<file path="src/rtl/watchdog_kicker.sv">
// Kicks an external watchdog only when the supervised task has proven alive in the current period.
// kick is a registered pulse one cycle after the decision edge; there is no backpressure.
module watchdog_kicker #(
  parameter int LENGTH    = 5,
  parameter int COUNT     = 20,
  parameter int THRESHOLD = COUNT - 10,
  parameter int KICK_AT   = (THRESHOLD + COUNT) / 2
) (
  input  logic       clk,
  input  logic       reset_n,
  input  logic       enable,
  input  logic       heartbeat,
  input  logic       timeout,
  output logic       kick,
  output logic       missed,
  output logic [1:0] state,
  output logic [7:0] kick_cnt
);

  typedef enum logic [1:0] {
    IDLE    = 2'd0,
    ARMED   = 2'd1,
    STARVE  = 2'd2,
    TRIPPED = 2'd3
  } state_t;

  localparam bit PARAMS_OK = (COUNT < 2 ** LENGTH) && (THRESHOLD <= KICK_AT) &&
                             (KICK_AT < COUNT - 1);

  localparam logic [LENGTH-1:0] LATE_C = LENGTH'(COUNT - 1);
  localparam logic [LENGTH-1:0] KICK_C = LENGTH'(KICK_AT);

  if (!PARAMS_OK) begin : g_param_check
    $error("watchdog_kicker: inconsistent LENGTH/COUNT/THRESHOLD/KICK_AT");
  end

  state_t            st;
  logic [LENGTH-1:0] cnt;
  logic              hb_seen;
  logic              kick_go;

  // A same-cycle heartbeat counts, so a pulse landing exactly on LATE still earns a kick.
  assign kick_go = (cnt >= KICK_C) && (hb_seen || heartbeat);
  assign state   = st;

  always_ff @(posedge clk) begin
    if (!reset_n) begin
      st       <= IDLE;
      cnt      <= '0;
      hb_seen  <= 1'b0;
      kick     <= 1'b0;
      missed   <= 1'b0;
      kick_cnt <= 8'd0;
    end else begin
      kick <= 1'b0;
      if (st != IDLE && !enable) begin
        st      <= IDLE;
        cnt     <= '0;
        hb_seen <= 1'b0;
      end else begin
        case (st)
          IDLE: begin
            cnt     <= '0;
            hb_seen <= 1'b0;
            if (enable) begin
              st       <= ARMED;
              missed   <= 1'b0;
              kick_cnt <= 8'd0;
            end
          end
          ARMED: begin
            if (timeout) begin
              st     <= TRIPPED;
              missed <= 1'b1;
            end else if (kick_go) begin
              kick    <= 1'b1;
              cnt     <= '0;
              hb_seen <= 1'b0;
              if (kick_cnt != 8'hFF) kick_cnt <= kick_cnt + 8'd1;
            end else if (cnt == LATE_C) begin
              st     <= STARVE;
              missed <= 1'b1;
            end else begin
              cnt <= cnt + 1'b1;
              if (heartbeat) hb_seen <= 1'b1;
            end
          end
          STARVE: begin
            if (timeout) st <= TRIPPED;
          end
          TRIPPED: st <= TRIPPED;
          default: st <= IDLE;
        endcase
      end
    end
  end

endmodule

</file>
<file path="config.mk">
export PLATFORM = asap7
export DESIGN_NAME = watchdog_kicker
export DESIGN_NICKNAME = d
export VERILOG_FILES = /design/src/rtl/watchdog_kicker.sv
export SDC_FILE = /design/constraint.sdc
export NUM_CORES = 1
export LEC_CHECK = 0
export ABC_AREA = 0
export BUFFER_PORTS_ARGS = -buffer_cell BUFx2_ASAP7_75t_R
export CAP_MARGIN = 20
export CORE_UTILIZATION = 59
export CORNER = TC
export CTS_CLUSTER_DIAMETER = 50
export DETAILED_ROUTE_END_ITERATION = 6
export HOLD_SLACK_MARGIN = 3.0
export PLACE_DENSITY = 0.82
export SLEW_MARGIN = 20
export SYNTH_ARGS = -nofsm -noshare
export SYNTH_HDL_FRONTEND = slang
export SYNTH_SLANG_ARGS = --single-unit
</file>
<file path="constraint.sdc">
# times in ps, capacitances in fF
create_clock -name clk -period 382 [get_ports clk]
set_input_delay 38.2 -clock clk [delete_from_list [all_inputs] [get_ports clk]]
set_output_delay 38.2 -clock clk [all_outputs]
set_load 2 [all_outputs]
</file>
==> results.cfg, run 1 <==
[sta]
setup_ws_ps = 95.4
fin_skew_ps = 3.51
tns_ps = 0
fmax_mhz = 3490
timing.final.crit_share_pct = 75.0
period_needed_ps = 287
setup_viol = 0
maxSlewViolCount = 0
rsz0062_at_grt = false
final_hold_viol_count = 0
hold_slack_ps = 23.1
worst_pin_slew_ps = 76.1
maxSlewHeadroom_pct = 76.2

[final_layout]
drive_gt1_share_pct = 38.2
finish.utilization_pct = 71.0
area_delta_synth_final_pct = 13.6
final_nets = 150
instances_no_fill = 180
diodes = 0
final_area_um2 = 17.5

[power_and_ir_drop]
p_leak_nw = 15.6
power.density_nw_per_um2 = 6060
ir_drop_uv = 2850
total_power_mw = 0.106

[critical_path]
critical_path.endpoint = kick_cnt[2]
reg2reg_to = kick_cnt[2]
critPathRequiredTime_ps = 417
critPathMaxFanout = 11
cp-startpoint = cnt[0]
arrival_ps = 321
reg2reg_slack_ps = 95
endpoint_kind = flop
rr_startpoint = cnt[0]
criticalPathCategory = reg2reg
r2r_cells = 5
cp-start-kind = flop

[synthesis]
syn_area_per_cell_um2 = 0.121
synthTopCellsByArea = DFFHQNx1 34%, OA211x2 6.0%, INVx1 6.0%, AND4x1 4.6%, OA21x2 4.6%
synth_top_area_share_pct = 34.0
synth_cells = 128
syn_area_um2 = 15.4
ys_dominant_reg_cell = DFFHQNx1
yosysWarnings = 1
yosysTopAreaCell = DFFHQNx1
ys_ff_latch = 18
synth_most_common_cell = INVx1
ys_top_cells_by_count = 21 x INVx1, 18 x DFFHQNx1, 8 x AO21x1, 8 x NAND2x1, 8 x OA211x2
synth.net_count = 133
async_flop_share_pct = 0
ys_seq_area_share_pct = 34.0
yosysUniqueCellTypes = 31

[min_path]
hp-class = in2reg

[placed_design]
placed_cells = 176
routabilityCongestion = 0.498
placed_area_um2 = 17.2
place_hpwl_um = 208
port_buffers = 16
pre_cts_ws_ps = 97.1

[route]
first_iter_violations = 47
drtPass1Iterations = 4
viasPerCell = 6.43
drc = 0
drtAntennaViolNets = 0
totalWireLength_um = 267
wl_per_cell_um = 1.48
vias = 1158

[floorplan]
ioPinCount = 17
dieArea_um2 = 50.6
core_area_um2 = 24.7
dieWidth_um = 7.11
initial_core_util_pct = 62.5
fp.dieH_um = 7.11
rows = 18

[run_status]
outcome = complete, no violations

[clock_network]
clock_path_buffers = 2
worstSkewPairLatency_ps = 46
cts_setup_buffers = 0
cts_root_buf = BUFx2
hold_buffers = 0
cts.sinks = 18
cts_tree = built
h-tree-depth = 1
cts_made_buffers = 3
cts.clk_slew.worst_paths_ps = 31
post_cts_resized = 0

[global_routing]
grt_pass1_wl_um = 457
first_global_vias = 1063
track_usage_pct = 6.99
grt_overflow = 0
grt_max_degree = 15

[run]
drv_cap = 0
-- cell usage in the layout (no fill, tap or decap), drive strengths merged --
master	netlist	routed
AO21	9	9
INV	24	24
NOR2	3	3
AND4	7	7
AND2	8	8
AOI22	1	1
AOI21	3	3
OA211	8	8
OA21	7	7
OA22	2	2
OR2	3	3
NAND3	1	1
DFFHQN	18	18
NAND2	9	9
AOI211	1	1
OAI21	1	1
BUF	4	20
OR3	6	6
OR4	6	6
NOR3	1	1
AND3	3	3
OAI22	1	1
AO32	2	2
-- worst max-delay path, stage by stage (launching register included) --
cell and delay (ps):
DFFHQNx1 80, OR4x1 53, AOI22x1 26, OA211x2 55, AND4x1 35, OA211x2 26
-- worst min-delay path by stage --
stage / startpoint / end / depth (start not counted)
after floorplan: reset_n / missed / 2
after global placement: missed / missed / 1
after detailed placement: missed / missed / 1
after CTS: timeout / state[0] / 2
after global routing: timeout / state[0] / 2
final: timeout / state[0] / 2
-- kinds of logic (layout without fill, tap and decap cells) --
family	count (synthesis)	after routing	synth area share, %
DFF	18	18	34.0
buffers and inverters	28	44	10.3
and+or+nand+nor	47	47	30.2
AOI/OAI and AO/OA	35	35	25.5
-- state kept, by name, indices dropped and copies added, names as in the netlist --
| name | cells |
|---|---|
| hb_seen | 1 |
| kick | 1 |
| cnt | 5 |
| kick_cnt | 8 |
| missed | 1 |
| state | 2 |
-- cell type report --
class,count,area [um^2]
multi-input combinational,82,8.59
sequential,18,5.25
inverter,24,1.14
timing repair buffer,16,1.17
fill,145,7.14
tap,36,1.05
clock buffer,4,0.335
-- power breakdown --
part / internal, mW / switching (mW) / leakage, nW / total [mW]
sequential: 0.0569 / 0.00203 / 3.96 / 0.0589
combinational: 0.00765 / 0.00936 / 11.3 / 0.0170
clock: 0.0129 / 0.0175 / 0.341 / 0.0304
total: 0.0774 / 0.0289 / 15.6 / 0.106
-- routing by layer --
layer | vias up | wire length [um] | global-route usage, % | part of all wire [%]
M5 | 0 | 7 | 2.73 | 2.6
M6 | 0 | 0 | 0 | 0
M7 | - | 0 | 0 | 0
M3 | 77 | 117 | 11.6 | 44
M2 | 595 | 110 | 17.4 | 41
M4 | 10 | 31 | 2.67 | 12
M1 | 476 | - | - | -
Note: power is estimated with default switching activity, not from simulation.
==> run 2: changes to the inputs <==
Settings changed: ABC_AREA 0 to 1, CORE_UTILIZATION 59 to 57, PLACE_DENSITY 0.82 to 0.79.
Clock period 382 ps to 265 ps, I/O delays scaled along.
==> results.cfg, run 2 <==
[critical_path]
cp_num_buf_inv = 2
rr_startpoint = state[0]
path_delay_family = compound AO/OA/AOI/OAI gates
critPathMaxStageDelay_ps = 83
reg2reg_slack_ps = 9
cp-start-kind = flop
critPathMaxFanout = 7
r2r_cells = 7
endpoint_kind = flop
arrival_ps = 289
slowest_stage = DFFHQNx2
critPathRequiredTime_ps = 298
reg2reg_to = kick_cnt[4]
crit_chain = INVx6, AO21x1, NOR2x2, OAI21x1, BUFx3, OAI21x1, AOI21x1
critPathMostFrequentCell = OAI21x1
criticalPathCategory = reg2reg

[sta]
timing.final.crit_share_pct = 96.4
tns_ps = 0
fin_skew_ps = 3.97
rsz0062_at_grt = false
worst_pin_slew_ps = 68.0
setup_viol = 0
final_hold_viol_count = 0
maxSlewViolCount = 0
period_needed_ps = 256
fmax_mhz = 3910
maxSlewHeadroom_pct = 78.8

[route]
viasPerCell = 5.79
wl_m3_um = 138
wl_per_cell_um = 1.34
drc = 0
first_iter_violations = 33
drtPass1Iterations = 2
m4WireLength_um = 23
m2_length_um = 110
drtAntennaViolNets = 0
totalWireLength_um = 280
vias = 1210

[clock_network]
cts_root_buf = BUFx2
cts_made_buffers = 3
cts.clk_slew.worst_paths_ps = 34
h-tree-depth = 1
cts.sinks = 18
worstSkewPairLatency_ps = 47
hold_buffers = 0
cts_setup_buffers = 0
cts_tree = built
post_cts_resized = 0
clock_path_buffers = 2

[min_path]
min_from = timeout
hp-class = in2reg
whs_endpoint = state[0]
min_path_cells = 3

[final_layout]
instances_no_fill = 209
largest_reg_flops = 8
diodes = 0
regArea_um2 = 5.26
mostFrequentLayoutCells = 23 x INVx1, 20 x AOI21x1, 19 x BUFx2
layout_commonest_cell = INVx1
fillers = 164
top_register = kick_cnt
area_delta_synth_final_pct = 18.2
multi_input_area_um2 = 10.7
final_nets = 175
drive_gt1_share_pct = 29.0

[synthesis]
ys_seq_area_share_pct = 30.3
synth_cells = 143
ys_ff_latch = 18
syn_area_per_cell_um2 = 0.121
syn_area_um2 = 17.4
yosysWarnings = 1
synth_top_area_share_pct = 30.3
synth-xor-area-share_pct = 0.924
async_flop_share_pct = 0
synthSimpleGateAreaFrac_pct = 29.4
synth_most_common_cell = INVx1
synth_comb_area_leader = compound AO/OA/AOI/OAI gates
synth-compound-area-share_pct = 31.2
synthTopCellsByArea = DFFHQNx1 30%, AOI21x1 13%, OAI21x1 8.7%, NAND2x1 8.1%, INVx1 5.8%
yosysTopAreaCell = DFFHQNx1
ys_dominant_reg_cell = DFFHQNx1
ys_top_cells_by_count = 23 x INVx1, 20 x AOI21x1, 18 x DFFHQNx1
yosysUniqueCellTypes = 21
synth.net_count = 148
synth_fa_ha_area_share_pct = 0

[placed_design]
place_hpwl_um = 233
placed_cells = 205
port_buffers = 16
routabilityCongestion = 0.459

[floorplan]
initial_core_util_pct = 58.9
core_area_um2 = 29.5
rows = 20
dieWidth_um = 7.52
dieArea_um2 = 56.5
ioPinCount = 17
fp.dieH_um = 7.52

[power_and_ir_drop]
p_leak_nw = 17.4
p_int_mw = 0.113
swShare_pct = 31.1
power.density_nw_per_um2 = 8000
p_sw_mw = 0.0510
ir_drop_uv = 3970
power_frac_seq_pct = 52.4
clkPwrFrac_pct = 27.5
p_comb_share_pct = 20.1

[global_routing]
grt_pass1_wl_um = 502
grt_max_degree = 11
track_usage_pct = 6.76
first_global_vias = 1178
grt_overflow = 0

[run]
drv_cap = 0

[run_status]
outcome = complete, no violations
-- run 2: cell type report --
type / instances / share of cell area [%]
flip-flops and latches: 18 / 25.7
clock buffers: 4 / 1.64
repair buffers: 23 / 8.68
inverters: 26 / 6.26
multi-input cells: 98 / 52.1
well taps: 40 / 5.69
-- run 2: how the worst max path moves through the flow --
| stage | from | endpoint | depth (start not counted) |
|---|---|---|---|
| 3_5_place_dp | state[0] | kick_cnt[4] | 7 |
| 2_1_floorplan | state[1] | kick_cnt[0] | 8 |
| 4_1_cts | state[0] | kick_cnt[4] | 7 |
| 5_1_grt | state[0] | kick_cnt[4] | 7 |
| 3_3_place_gp | state[0] | kick_cnt[4] | 7 |
| 6_report | state[0] | kick_cnt[4] | 7 |
-- run 2: power by group through the flow --
stage          clock [mW]  sequential [mW]  combinational (mW)
4_1_cts            0.0458           0.0859              0.0333
3_3_place_gp            0           0.0895              0.0328
6_report           0.0451           0.0859              0.0330
3_5_place_dp            0           0.0896              0.0331
5_1_grt            0.0480           0.0860              0.0349
2_1_floorplan           0           0.0898              0.0261
-- run 2: metrics by stage --
step	worst slack [ps]	power, mW	utilization, %	hold slack [ps]	instance area [um^2]
2_1_floorplan	0.110	0.116	-	33.1	17.4
3_3_place_gp	16.6	0.122	68.5	53.2	20.2
3_5_place_dp	13.8	0.123	68.5	53.7	20.2
4_1_cts	12.0	0.165	69.6	4.30	20.5
5_1_grt	1.27	0.169	69.6	3.38	20.5
6_report	9.50	0.164	69.6	2.97	20.5
-- run 2: per-layer routing --
| layer | part of all wire, % | GRT usage (%) |
|---|---|---|
| M7 | 0 | 0 |
| M5 | 2.9 | 2.57 |
| M6 | 0 | 0 |
| M3 | 49 | 12.6 |
| M2 | 39 | 15.9 |
| M4 | 8.2 | 2.08 |
-- run 2: cells by family after synthesis --
group	Yosys count
and+or+nand+nor	51
buffers and inverters	27
AOI/OAI and AO/OA	46
xor gates and xnor gates	1
DFF	18
-- run 2: worst reg2reg max path: stages (launching register included) --
cell      delay [ps]
DFFHQNx2          83
INVx6             16
AO21x1            40
NOR2x2            24
OAI21x1           17
BUFx3             33
OAI21x1           15
AOI21x1           13
==> run 3: changes to the inputs <==
Settings changed: CTS_BUF_LIST from default to BUFx16f_ASAP7_75t_R.
==> results.cfg, run 3 (synthesized netlist as in run 2, its figures left out) <==
[run_status]
outcome = complete, no violations

[global_routing]
first_global_vias = 1192
grt_overflow = 0
grt_pass1_wl_um = 517
use_m3_pct = 13.6
use_m4_pct = 2.30
grt_busiest_layer = M2
track_usage_pct = 6.82
grt_max_degree = 11
grtUsagem2_pct = 16.0

[floorplan]
dieWidth_um = 7.52
dieArea_um2 = 56.5
ioPinCount = 17
initial_core_util_pct = 58.9
core_area_um2 = 29.5
rows = 20
fp.dieH_um = 7.52

[clock_network]
cts_tree = built
post_cts_resized = 0
hold_buffers = 0
cts.clk_slew.worst_paths_ps = 10
cts.sinks = 18
clock_path_buffers = 2
cts_setup_buffers = 0
h-tree-depth = 1
worstSkewPairLatency_ps = 36
cts_made_buffers = 3
cts_root_buf = BUFx16f

[final_layout]
top_register = kick_cnt
mostFrequentLayoutCells = 23 x INVx1, 20 x AOI21x1, 17 x DFFHQNx1
final_area_um2 = 21.2
layout_commonest_cell = INVx1
drive_gt1_share_pct = 29.0
area_delta_synth_final_pct = 22.1
diodes = 0
instances_no_fill = 209
largest_reg_flops = 8
final_nets = 175

[power_and_ir_drop]
p_sw_mw = 0.0585
p_int_mw = 0.175
power_frac_seq_pct = 37.5
swShare_pct = 25.0
p_leak_nw = 18.7
ir_drop_uv = 11000
p_comb_share_pct = 14.2
total_power_mw = 0.234
clkPwrFrac_pct = 48.3
power.density_nw_per_um2 = 11000

[placed_design]
placed_area_um2 = 20.2
pre_cts_ws_ps = 13.8
placed_cells = 205
place_hpwl_um = 233
routabilityCongestion = 0.459
port_buffers = 16

[sta]
final_hold_viol_count = 0
setup_viol = 0
timing.final.crit_share_pct = 94.3
tns_ps = 0
worst_pin_slew_ps = 68.4
setup_ws_ps = 15.0
maxSlewHeadroom_pct = 78.6
maxSlewViolCount = 0
fmax_mhz = 4000
rsz0062_at_grt = false
fin_skew_ps = 1.71
period_needed_ps = 250

[route]
drtPass1Iterations = 2
drtAntennaViolNets = 0
viasPerCell = 5.82
vias = 1217
drc = 0
first_iter_violations = 12
wl_per_cell_um = 1.41
totalWireLength_um = 295

[min_path]
hp-class = in2reg
min_path_cells = 3
min_from = timeout

[critical_path]
reg2reg_slack_ps = 15
reg2reg_to = kick_cnt[3]
endpoint_kind = flop
critical_path.endpoint = kick_cnt[3]
r2r_cells = 7
cp-start-kind = flop
critPathMaxFanout = 7
arrival_ps = 273
cp-startpoint = state[0]
rr_startpoint = state[0]
criticalPathCategory = reg2reg
critPathRequiredTime_ps = 288

[run]
drv_cap = 0
-- run 3: power by group through the flow --
stage	Combinational (mW)	Clock (mW)	Sequential [mW]
floorplan	0.0261	0	0.0898
global placement	0.0328	0	0.0895
detailed placement	0.0331	0	0.0896
CTS	0.0333	0.113	0.0878
global route	0.0351	0.116	0.0878
finish	0.0333	0.113	0.0877
-- run 3: layout make-up --
| class | instances | area (um^2) |
|---|---|---|
| clock inverters | 1 | 0.0583 |
| repair buffers | 23 | 1.78 |
| well taps | 40 | 1.17 |
| flip-flops and latches | 18 | 5.26 |
| inverters | 26 | 1.28 |
| clock buffers | 3 | 0.962 |
| multi-input cells | 98 | 10.7 |
| fillers | 160 | 8.27 |
-- run 3: worst min-delay path by stage --
stage | end | slack [ps]
after floorplan | state[0] | 33
after global placement | missed | 53
after detailed placement | missed | 54
after CTS | state[0] | 23
after global routing | state[0] | 24
final | state[0] | 22
-- run 3: through the flow --
stage,hold WS [ps],util (%)
floorplan,33.1,-
global placement,53.2,68.5
detailed placement,53.7,68.5
CTS,23.0,71.9
global route,24.1,71.9
finish,22.4,71.9
-- run 3: per-layer routing --
metal | routed length, um | share of wire, % | vias to the layer above
M2 | 119 | 40 | 645
M7 | 0 | 0 | -
M5 | 4 | 1.4 | 0
M4 | 23 | 7.8 | 8
M6 | 0 | 0 | 0
M3 | 147 | 50 | 49
M1 | - | - | 515
-- run 3: critical path, stage by stage, from the launching register on --
cell and delay (ps):
DFFHQNx2 76, INVx6 15, AO21x1 40, NOR2x2 25
OAI21x1 17, BUFx3 33, OAI21x1 14, AOI21x1 13
